**config.mk**
```make
export PLATFORM = asap7
export DESIGN_NAME = serial_register_loader
export DESIGN_NICKNAME = d
export VERILOG_FILES = /design/src/rtl/serial_loader_pkg.sv /design/src/rtl/bit_tick_divider.sv /design/src/rtl/serial_register_loader.sv
export SDC_FILE = /design/constraint.sdc
export NUM_CORES = 1
export LEC_CHECK = 0
export BUFFER_PORTS_ARGS = -buffer_cell BUFx2_ASAP7_75t_R
export CAP_MARGIN = 0
export CELL_PAD_IN_SITES_DETAIL_PLACEMENT = 0
export CELL_PAD_IN_SITES_GLOBAL_PLACEMENT = 1
export CORE_MARGIN = 1
export CORE_UTILIZATION = 44
export CORNER = BC
export DETAILED_ROUTE_END_ITERATION = 12
export PLACE_DENSITY_LB_ADDON = 0.1
export SYNTH_ARGS = -nofsm -noshare
export SYNTH_HDL_FRONTEND = slang
export SYNTH_SLANG_ARGS = --single-unit
```
**constraint.sdc**
```tcl
# times in ps, capacitances in fF
create_clock -name clk -period 220 [get_ports clk]
set_input_delay 22 -clock clk [delete_from_list [all_inputs] [get_ports clk]]
set_output_delay 22 -clock clk [all_outputs]
set_load 0.5 [all_outputs]
```
**src/rtl/serial_loader_pkg.sv**
```systemverilog
// Shared types and helpers for the serial register loader.
package serial_loader_pkg;

    typedef enum logic [1:0] {
        IDLE  = 2'd0,
        SHIFT = 2'd1,
        DONE  = 2'd2
    } loader_state_t;

    // Counter width for a modulus n; never narrower than one bit.
    function automatic int cnt_w(input int n);
        int w;
        w = $clog2(n);
        return (w < 1) ? 1 : w;
    endfunction

endpackage

```
**src/rtl/bit_tick_divider.sv**
```systemverilog
// Bit-window divider: counts enabled cycles modulo DIV and flags the last cycle of each window.
module bit_tick_divider
    import serial_loader_pkg::*;
#(
    parameter int unsigned DIV = 8
) (
    input  logic clk,
    input  logic rst_n,
    input  logic clr,
    input  logic en,
    output logic tick
);

    localparam int unsigned CW = cnt_w(DIV);

    logic [CW-1:0] cnt_q;
    logic [CW-1:0] cnt_d;

    always_comb begin
        cnt_d = cnt_q;
        if (clr) begin
            cnt_d = '0;
        end else if (en) begin
            cnt_d = (cnt_q == CW'(DIV - 1)) ? '0 : cnt_q + CW'(1);
        end
    end

    // tick is registered from the next count so it is high exactly while the count is DIV-1
    always_ff @(posedge clk or negedge rst_n) begin
        if (!rst_n) begin
            cnt_q <= '0;
            tick  <= 1'b0;
        end else begin
            cnt_q <= cnt_d;
            tick  <= (cnt_d == CW'(DIV - 1));
        end
    end

endmodule

```
**src/rtl/serial_register_loader.sv**
```systemverilog
// Accepts a parallel word and serialises it to a downstream shift register,
// one bit and one single-cycle shift enable per DIV-cycle window.
module serial_register_loader
    import serial_loader_pkg::*;
#(
    parameter int unsigned WIDTH     = 4,
    parameter int unsigned DIV       = 8,
    parameter bit          MSB_FIRST = 1'b1
) (
    input  logic             clk,
    input  logic             rst_n,
    input  logic             flush,
    input  logic             load_valid,
    output logic             load_ready,
    input  logic [WIDTH-1:0] load_data,
    output logic             ser_data,
    output logic             ser_shift,
    output logic             busy,
    output logic             done
);

    localparam int unsigned BW = cnt_w(WIDTH + 1);

    loader_state_t    state_q;
    loader_state_t    state_d;
    logic [BW-1:0]    bit_cnt_q;
    logic [BW-1:0]    bit_cnt_d;
    logic [WIDTH-1:0] shadow_q;
    logic [WIDTH-1:0] shadow_d;
    logic [WIDTH-1:0] shifted_c;
    logic             ser_data_d;
    logic             busy_d;
    logic             done_d;
    logic             div_clr_c;
    logic             div_en_c;
    logic             tick;

    function automatic logic lead_bit(input logic [WIDTH-1:0] w);
        return MSB_FIRST ? w[WIDTH-1] : w[0];
    endfunction

    assign shifted_c  = MSB_FIRST ? (shadow_q << 1) : (shadow_q >> 1);
    assign load_ready = (state_q == IDLE) && !flush;
    assign div_en_c   = (state_q == SHIFT);
    // The divider tick is itself a flop aligned with the last cycle of each window
    assign ser_shift  = tick;

    bit_tick_divider #(
        .DIV (DIV)
    ) u_div (
        .clk   (clk),
        .rst_n (rst_n),
        .clr   (div_clr_c),
        .en    (div_en_c),
        .tick  (tick)
    );

    // Next-state and registered-output logic
    always_comb begin
        state_d    = state_q;
        bit_cnt_d  = bit_cnt_q;
        shadow_d   = shadow_q;
        ser_data_d = ser_data_q_w();
        done_d     = 1'b0;
        div_clr_c  = 1'b0;

        if (flush) begin
            state_d    = IDLE;
            bit_cnt_d  = '0;
            shadow_d   = '0;
            ser_data_d = 1'b0;
            div_clr_c  = 1'b1;
        end else begin
            case (state_q)
                IDLE: begin
                    div_clr_c = 1'b1;
                    if (load_valid) begin
                        state_d    = SHIFT;
                        shadow_d   = load_data;
                        bit_cnt_d  = '0;
                        ser_data_d = lead_bit(load_data);
                    end
                end
                SHIFT: begin
                    // The downstream register samples on the edge closing the tick cycle
                    if (tick) begin
                        bit_cnt_d = bit_cnt_q + BW'(1);
                        if (bit_cnt_q == BW'(WIDTH - 1)) begin
                            state_d    = DONE;
                            done_d     = 1'b1;
                            ser_data_d = 1'b0;
                            div_clr_c  = 1'b1;
                        end else begin
                            shadow_d   = shifted_c;
                            ser_data_d = lead_bit(shifted_c);
                        end
                    end
                end
                DONE: begin
                    state_d   = IDLE;
                    bit_cnt_d = '0;
                    div_clr_c = 1'b1;
                end
                default: begin
                    state_d    = IDLE;
                    bit_cnt_d  = '0;
                    ser_data_d = 1'b0;
                    div_clr_c  = 1'b1;
                end
            endcase
        end

        busy_d = (state_d != IDLE);
    end

    function automatic logic ser_data_q_w();
        return ser_data;
    endfunction

    always_ff @(posedge clk or negedge rst_n) begin
        if (!rst_n) begin
            state_q   <= IDLE;
            bit_cnt_q <= '0;
            shadow_q  <= '0;
            ser_data  <= 1'b0;
            busy      <= 1'b0;
            done      <= 1'b0;
        end else begin
            state_q   <= state_d;
            bit_cnt_q <= bit_cnt_d;
            shadow_q  <= shadow_d;
            ser_data  <= ser_data_d;
            busy      <= busy_d;
            done      <= done_d;
        end
    end

endmodule

```
==> results of run 1 <==
-- critical path: stages, from the launching register on --
cell	delay, ps
DFFASRHQNx1	61
AND2x2	25
OR4x1	46
BUFx3	26
OAI22x1	9
AO21x2	14
-- path summary, 6_finish.rpt --
kind | start | to
worst max-delay path | state_q[0] | shadow_q[2]
worst min-delay path | rst_n | done
worst max register to register | state_q[0] | shadow_q[2]
worst min register to register | bit_cnt_q[0] | bit_cnt_q[0]
max in group asynchronous | rst_n | u_div.tick
min in group clk | load_valid | busy
-- cell usage in the layout (no fill, tap or decap), types with 2 or more instances in the layout --
cell         Yosys  layout
INVx1           10      10
OR2x2            3       3
BUFx3            0       3
NAND2x1          2       2
AO21x1          11      11
OAI22x1          2       2
OAI21x1          4       4
AND4x1           4       4
AND2x2           3       3
OR4x1            2       2
NOR2x1           3       3
OR3x1            4       4
TIEHIx1          1      14
BUFx2            1      16
DFFASRHQNx1     14      14
AND3x1           5       5
-- logic make-up after synthesis --
logic type | count (synthesis) | synth area share (%)
AND/OR/NAND/NOR | 28 | 22.0
AO/OA/AOI/OAI | 23 | 21.6
buffers and inverters | 16 | 9.75
flip-flops | 14 | 44.9
XOR/XNOR | 1 | 1.36
other | 1 | 0.370
-- stage by stage --
| step | total power, mW | instances | util (%) | hold slack [ps] | setup WS [ps] |
|---|---|---|---|---|---|
| 6_report | 0.209 | 147 | 57.5 | 4.93 | 26.7 |
| 5_1_grt | 0.218 | 147 | 57.5 | 4.40 | 23.0 |
| 4_1_cts | 0.211 | 147 | 57.5 | 4.66 | 28.6 |
| 3_5_place_dp | 0.163 | 143 | 56.4 | 26.8 | 31.1 |
| 3_3_place_gp | 0.163 | 143 | 56.4 | 26.5 | 33.3 |
| 2_1_floorplan | 0.150 | 96 | - | 5.10 | 60.4 |
-- Yosys cell counts, drive strengths merged --
| cell type | instances |
|---|---|
| NAND2 | 2 |
| OR5 | 1 |
| AND5 | 1 |
| XOR2 | 1 |
| OAI21 | 4 |
| TIEHI | 1 |
| OR2 | 3 |
| OA21 | 1 |
| OA211 | 1 |
| AND3 | 5 |
| AO21 | 12 |
| OAI22 | 2 |
| AND2 | 3 |
| OR3 | 4 |
| BUF | 4 |
| NOR2 | 3 |
| DFFASRHQN | 14 |
| OA31 | 1 |
| AO32 | 1 |
| OR4 | 2 |
| AOI211 | 1 |
| AND4 | 4 |
| INV | 12 |
-- registers in the layout (all words and copies together), names as in the netlist --
register	count
ser_data	1
state_q	1
u_div.cnt_q	3
done	1
shadow_q	3
bit_cnt_q	3
busy	1
u_div.tick	1
-- area by class of cell --
cell class / count / area [um^2] / area share (%)
clock buffers: 3 / 0.219 / 1.52
inverters: 12 / 0.642 / 4.47
multi-input cells: 52 / 5.31 / 37.0
flip-flops and latches: 14 / 5.31 / 37.0
well taps: 36 / 1.05 / 7.32
tie cells: 14 / 0.612 / 4.27
repair buffers: 16 / 1.21 / 8.43
-- per-layer routing --
layer | up-vias | routed length [um] | global-route usage [%]
M7 | - | 0 | 0
M6 | 0 | 0 | 0
M5 | 0 | 10 | 2.93
M4 | 12 | 14 | 1.72
M3 | 44 | 97 | 10.4
M2 | 473 | 80 | 11.8
M1 | 331 | - | -
-- power by group through the flow --
| stage | logic [mW] | clock network [mW] | registers (mW) |
|---|---|---|---|
| after floorplan | 0.0606 | 0 | 0.0894 |
| after global placement | 0.0710 | 0 | 0.0920 |
| after detailed placement | 0.0708 | 0 | 0.0923 |
| after CTS | 0.0715 | 0.0488 | 0.0904 |
| after global routing | 0.0749 | 0.0518 | 0.0910 |
| final | 0.0714 | 0.0472 | 0.0904 |
==> results.json, run 1 <==
{
  "status": "complete, no violations",
  "rsz0062_at_grt": "no",
  "swShare_pct": 35.6,
  "die_w_um": 7.18,
  "numCtsBuffers": 3,
  "floorplan.initialDensity_pct": 47.4,
  "io_pins": 13,
  "clock_latency_ps": 31,
  "power.switching_mw": 0.0745,
  "ys_top_cells_by_area": "DFFASRHQNx1 45%, AO21x1 8.1%, OAI21x1 4.0%",
  "fin_tns_setup_ps": 0,
  "grt-ovfl-total": 0,
  "clock_skew_ps": 1.84,
  "finalHoldViolCount": 0,
  "max_slew_margin_pct": 84.0,
  "finalSetupViolations": 0,
  "die_h_um": 7.18,
  "netlist_area_um2": 11.8,
  "end_kind": "flop",
  "netlist.top_cell.by_area": "DFFASRHQNx1",
  "hpwl_um": 153,
  "dpl_cell_area_um2": 14.1,
  "syn_to_final_growth_pct": 21.5,
  "dr.pass1.iters": 2,
  "routed_via_density": 5.85,
  "wl_per_cell_um": 1.37,
  "reg2reg_slack_ps": 27,
  "drc_errors": 0,
  "drtAntennaViolNets": 0,
  "cts-root-buf": "BUFx2",
  "fmax_mhz": 5170,
  "diodes": 0,
  "io_buffers": 12,
  "fin_crit_ps": 193,
  "clockPowerShare_pct": 22.6,
  "core_um2": 24.9,
  "cp_max_fo": 8,
  "first_global_vias": 826,
  "fin_nets": 121,
  "gp_congestion": 0.481,
  "slew_viol_final": 0,
  "powerDensity_nw_per_um2": 14600,
  "ys_seq_elements": 14,
  "synth_area_per_cell_um2": 0.142,
  "fillCellCount": 133,
  "critPathLaunchType": "flop",
  "synth_top_area_share_pct": 44.9,
  "cts_tree": "built",
  "drtIter0Drc": 19,
  "combPwrFrac_pct": 34.2,
  "stdcell_area_um2": 14.3,
  "layout-drive-gt1-share_pct": 28.8,
  "clkTransAtPathRegs_ps": 17,
  "worstPathRequired_ps": 238,
  "fp-row-count": 18,
  "internal_power_mw": 0.135,
  "p_seq_share_pct": 43.2,
  "dieArea_um2": 51.6,
  "worst_slew_pin_slew_ps": 51.2,
  "rr_worst_depth": 5,
  "cts.path.max_buffers": 2,
  "crit_arrival_ps": 211,
  "yosysUniqueCellTypes": 27,
  "critPathKind": "reg -> reg",
  "ctsHtreeMaxLevel": 1,
  "synth_warnings": 1,
  "fin_crit_sh_pct": 87.8,
  "track_usage_pct": 5.44,
  "grt_pass1_wl_um": 352,
  "power.leakage_nw": 6.54,
  "wl_um": 202,
  "vias": 860,
  "cts_sinks": 14,
  "drv_cap": 0,
  "post-cts-setup-buffers": 0,
  "seq_area_frac_synth_pct": 44.9,
  "post_cts_resized": 0,
  "cts_hold_buf": 1,
  "ir_drop_uv": 4780,
  "synthCells": 83,
  "min_path_type": "in -> async",
  "grt_max_degree": 15
}
Note: power is estimated with default switching activity, not from simulation.
==> run 2: changes to the inputs <==
--- a/config.mk
+++ b/config.mk
@@ -10,10 +10,10 @@
 export CELL_PAD_IN_SITES_DETAIL_PLACEMENT = 0
 export CELL_PAD_IN_SITES_GLOBAL_PLACEMENT = 1
 export CORE_MARGIN = 1
-export CORE_UTILIZATION = 44
+export CORE_UTILIZATION = 30
 export CORNER = BC
 export DETAILED_ROUTE_END_ITERATION = 12
-export PLACE_DENSITY_LB_ADDON = 0.1
+export PLACE_DENSITY = 0.68
 export SYNTH_ARGS = -nofsm -noshare
 export SYNTH_HDL_FRONTEND = slang
 export SYNTH_SLANG_ARGS = --single-unit
==> results.json, run 2 (synthesis results as in run 1) <==
{
  "status": "complete, no violations",
  "cts_hold_buf": 1,
  "cts.path.max_buffers": 2,
  "fin_tns_setup_ps": 0,
  "drc_errors": 0,
  "io_pins": 13,
  "power.switching_mw": 0.0769,
  "grt_pass1_wl_um": 356,
  "min_path_type": "in -> async",
  "cts_sinks": 14,
  "fin_nets": 121,
  "post-cts-setup-buffers": 0,
  "stdcell_area_um2": 14.8,
  "p_seq_share_pct": 38.9,
  "dr.pass1.iters": 2,
  "fin_crit_ps": 189,
  "crit_chain": "AND2x2 -> OR4x1 -> BUFx3 -> OAI21x1 -> AO21x1",
  "die_h_um": 8.27,
  "hpwl_um": 169,
  "track_usage_pct": 4.20,
  "routed_via_density": 5.40,
  "wl_per_cell_um": 1.37,
  "critPathCapture": "bit_cnt_q[2]",
  "fillCellCount": 199,
  "r2r_end": "bit_cnt_q[2]",
  "critPathKind": "reg -> reg",
  "fp-row-count": 22,
  "vias": 842,
  "grt-ovfl-total": 0,
  "finalHoldViolCount": 0,
  "clock_latency_ps": 31,
  "layout_commonest_cell": "BUFx2",
  "crit_slowest_cell": "DFFASRHQNx1",
  "ctsHtreeMaxLevel": 1,
  "first_global_vias": 799,
  "r2r_start": "state_q[0]",
  "numCtsBuffers": 3,
  "largestRegisters": "bit_cnt_q: 3 flops, shadow_q: 3 flops, u_div.cnt_q: 3 flops",
  "crit_arrival_ps": 207,
  "dieArea_um2": 68.5,
  "swShare_pct": 33.2,
  "cts-root-buf": "BUFx2",
  "dpl_cell_area_um2": 14.3,
  "critPathLaunchType": "flop",
  "core_um2": 36.9,
  "cts_tree": "built",
  "internal_power_mw": 0.155,
  "layout-drive-gt1-share_pct": 29.5,
  "reg2reg_slack_ps": 31,
  "worst_slew_pin_slew_ps": 48.0,
  "slew_viol_final": 0,
  "ir_drop_uv": 4350,
  "diodes": 0,
  "fmax_mhz": 5280,
  "floorplan.initialDensity_pct": 32.0,
  "max_slew_margin_pct": 85.0,
  "drtAntennaViolNets": 0,
  "drv_cap": 0,
  "critPathMaxStageDelay_ps": 61,
  "crit_start": "state_q[0]",
  "final_cell_mix": "16 x BUFx2, 14 x DFFASRHQNx1, 14 x TIEHIx1",
  "drtIter0Drc": 5,
  "finalSetupViolations": 0,
  "clkTransAtPathRegs_ps": 19,
  "cp_max_fo": 8,
  "die_w_um": 8.27,
  "rsz0062_at_grt": "no",
  "clockPowerShare_pct": 30.1,
  "wl_um": 214,
  "rr_worst_depth": 5,
  "end_kind": "flop",
  "post_cts_resized": 0,
  "powerDensity_nw_per_um2": 15700,
  "worstPathRequired_ps": 238,
  "gp_congestion": 0.462,
  "combPwrFrac_pct": 31.0,
  "clock_skew_ps": 2.13,
  "syn_to_final_growth_pct": 24.9,
  "grt_max_degree": 15,
  "dp.cells": 151,
  "fin_crit_sh_pct": 86.1,
  "power.leakage_nw": 6.69,
  "io_buffers": 12,
  "final_cells": 156
}
==> run 2: worst max-delay path: cells and delay by family, from the launching register on <==
kind	cells	cell delay, ps
AOI/OAI and AO/OA	2	21
buffers and inverters	1	26
DFF	1	61
and+or+nand+nor	2	68
==> run 2: per-stage QoR <==
step	power (mW)	utilization [%]	setup WS, ps	hold slack [ps]
after floorplan	0.150	-	60.4	5.10
after global placement	0.163	38.7	36.1	27.6
after detailed placement	0.164	38.7	33.4	27.8
after CTS	0.234	40.0	30.1	4.85
after global routing	0.241	40.0	25.5	4.02
final	0.231	40.0	30.6	5.31
==> run 2: power groups by stage <==
stage	Clock (mW)	Sequential, mW	Combinational (mW)
final	0.0697	0.0900	0.0717
after floorplan	0	0.0894	0.0606
after global placement	0	0.0919	0.0715
after detailed placement	0	0.0924	0.0715
after global routing	0.0750	0.0910	0.0754
after CTS	0.0717	0.0903	0.0722
==> run 2: layout make-up <==
type	count	area [um^2]	area share, %
inverter	12	0.642	4.35
sequential	14	5.31	36.0
tap	44	1.28	8.70
clock buffer	4	0.394	2.67
tie	14	0.612	4.15
timing repair buffer	16	1.21	8.20
multi-input combinational	52	5.31	36.0
==> run 2: worst min-delay path by stage <==
stage | startpoint | to | slack (ps) | cells after the start
floorplan | rst_n | bit_cnt_q[0] | 5 | 0
global placement | rst_n | shadow_q[1] | 28 | 1
detailed placement | rst_n | bit_cnt_q[1] | 28 | 1
CTS | load_valid | state_q[0] | 5 | 2
global route | rst_n | shadow_q[2] | 4 | 2
finish | rst_n | shadow_q[0] | 5 | 2
==> run 2: layer usage <==
metal	GRT usage [%]	wire length, um
M2	9.18	87
M3	7.96	105
M4	2.09	11
M5	1.35	9
M6	0	0
M7	0	0
==> run 3: changes to the inputs <==
--- a/config.mk
+++ b/config.mk
@@ -6,14 +6,12 @@
 export NUM_CORES = 1
 export LEC_CHECK = 0
 export BUFFER_PORTS_ARGS = -buffer_cell BUFx2_ASAP7_75t_R
-export CAP_MARGIN = 0
-export CELL_PAD_IN_SITES_DETAIL_PLACEMENT = 0
-export CELL_PAD_IN_SITES_GLOBAL_PLACEMENT = 1
+export CAP_MARGIN = 20
 export CORE_MARGIN = 1
 export CORE_UTILIZATION = 30
 export CORNER = BC
 export DETAILED_ROUTE_END_ITERATION = 12
-export PLACE_DENSITY = 0.68
+export PLACE_DENSITY = 0.59
 export SYNTH_ARGS = -nofsm -noshare
 export SYNTH_HDL_FRONTEND = slang
 export SYNTH_SLANG_ARGS = --single-unit
==> results.json, run 3 (synthesis results as in run 1) <==
{
  "status": "complete, no violations",
  "fin_tns_setup_ps": 0,
  "layout_commonest_cell": "BUFx2",
  "finalHoldViolCount": 0,
  "wl_um": 221,
  "powerDensity_nw_per_um2": 14400,
  "ir_drop_uv": 3090,
  "numCtsBuffers": 3,
  "path_delay_family": "simple AND/OR/NAND/NOR gates",
  "die_w_um": 8.27,
  "floorplan.initialDensity_pct": 32.0,
  "utilization_pct": 39.5,
  "drtAntennaViolNets": 0,
  "worstPathRequired_ps": 240,
  "end_kind": "flop",
  "crit_slowest_cell": "DFFASRHQNx1",
  "largestRegisters": "bit_cnt_q: 3 flops, shadow_q: 3 flops, u_div.cnt_q: 3 flops",
  "fmax_mhz": 5500,
  "route.m3.wl_um": 108,
  "critPathBufInv": 1,
  "power.leakage_nw": 6.54,
  "clkTransAtPathRegs_ps": 18,
  "min_path_type": "in -> async",
  "track_usage_pct": 4.36,
  "syn_to_final_growth_pct": 23.5,
  "critPathLaunchType": "flop",
  "post_cts_resized": 0,
  "fin_crit_ps": 182,
  "dr_wl_m4_um": 12,
  "fp-row-count": 22,
  "cts_tree": "built",
  "routed_via_density": 5.43,
  "post-cts-setup-buffers": 0,
  "grt_pass1_wl_um": 374,
  "critPathKind": "reg -> reg",
  "dr.pass1.iters": 3,
  "vias": 841,
  "first_global_vias": 810,
  "drv_cap": 0,
  "power_mw": 0.210,
  "gp_congestion": 0.457,
  "diodes": 0,
  "drtIter0Drc": 14,
  "finalSetupViolations": 0,
  "critPathMaxStageDelay_ps": 59,
  "cp_max_fo": 7,
  "dieArea_um2": 68.5,
  "core_um2": 36.9,
  "dpl_cell_area_um2": 14.3,
  "wirelength_m2_um": 94,
  "max_slew_margin_pct": 84.7,
  "ctsHtreeMaxLevel": 1,
  "grt-ovfl-total": 0,
  "clock_skew_ps": 2.06,
  "die_h_um": 8.27,
  "cts_sinks": 14,
  "fin_crit_sh_pct": 82.6,
  "hpwl_um": 171,
  "cts.path.max_buffers": 2,
  "fin_nets": 121,
  "clock_latency_ps": 31,
  "grt_max_degree": 15,
  "io_buffers": 12,
  "crit_chain": "AND2x2 -> OR4x1 -> BUFx3 -> OAI22x1 -> AO21x1",
  "rsz0062_at_grt": "no",
  "slew_viol_final": 0,
  "worst_slew_pin_slew_ps": 49.0,
  "stdcell_area_um2": 14.6,
  "cts-root-buf": "BUFx2",
  "final_cell_mix": "16 x BUFx2, 14 x DFFASRHQNx1, 14 x TIEHIx1",
  "layout-drive-gt1-share_pct": 28.8,
  "io_pins": 13,
  "wl_per_cell_um": 1.43,
  "drc_errors": 0,
  "crit_arrival_ps": 202,
  "fillCellCount": 192
}
==> run 3: cell count changes in the layout (fill, tap and decap cells not counted) <==
cell   delta
BUFx8     -1
==> run 3: area by class of cell <==
class / instances / area (um^2) / area share, %
clock buffers: 3 / 0.219 / 1.50
inverters: 12 / 0.642 / 4.40
multi-input cells: 52 / 5.31 / 36.4
flip-flops and latches: 14 / 5.31 / 36.4
well taps: 44 / 1.28 / 8.80
tie cells: 14 / 0.612 / 4.20
repair buffers: 16 / 1.21 / 8.30
==> run 3: timing repair <==
action                                  4_1_cts  5_1_grt
endpoints found under the hold margin        14        0
endpoints found under the setup margin        0        0
hold buffers                                  1        0
==> run 3: stage by stage <==
stage | setup WS, ps | instances | hold slack (ps)
after floorplan | 60.4 | 96 | 5.10
final | 38.3 | 155 | 4.09
after global placement | 43.1 | 151 | 27.2
after detailed placement | 39.5 | 151 | 26.9
after global routing | 33.6 | 155 | 4.95
after CTS | 38.3 | 155 | 4.48
==> run 3: worst paths after layout <==
| check | cells after the start | slack [ps] | to | start |
|---|---|---|---|---|
| worst max-delay path | 5 | 38 | shadow_q[0] | state_q[0] |
| worst min-delay path | 2 | 4 | bit_cnt_q[1] | rst_n |
| worst max register to register | 5 | 38 | shadow_q[0] | state_q[0] |
| worst min register to register | 1 | 43 | bit_cnt_q[0] | bit_cnt_q[0] |
| max in group asynchronous | 2 | 203 | u_div.cnt_q[0] | rst_n |
| min in group clk | 2 | 6 | busy | load_valid |
==> run 3: where the power goes <==
group / internal (mW) / leakage, nW / switching [mW]
logic: 0.0369 / 4.94 / 0.0352
registers: 0.0790 / 1.47 / 0.0109
clock network: 0.0185 / 0.130 / 0.0297
total: 0.134 / 6.54 / 0.0758
==> run 3: routing by layer <==
layer / global-route usage [%] / vias to the layer above / part of all wire, %
M7: 0 / - / 0
M1: - / 331 / -
M3: 8.62 / 32 / 49
M6: 0 / 0 / 0
M2: 9.51 / 468 / 43
M5: 0.966 / 0 / 2.3
M4: 2.15 / 10 / 5.4
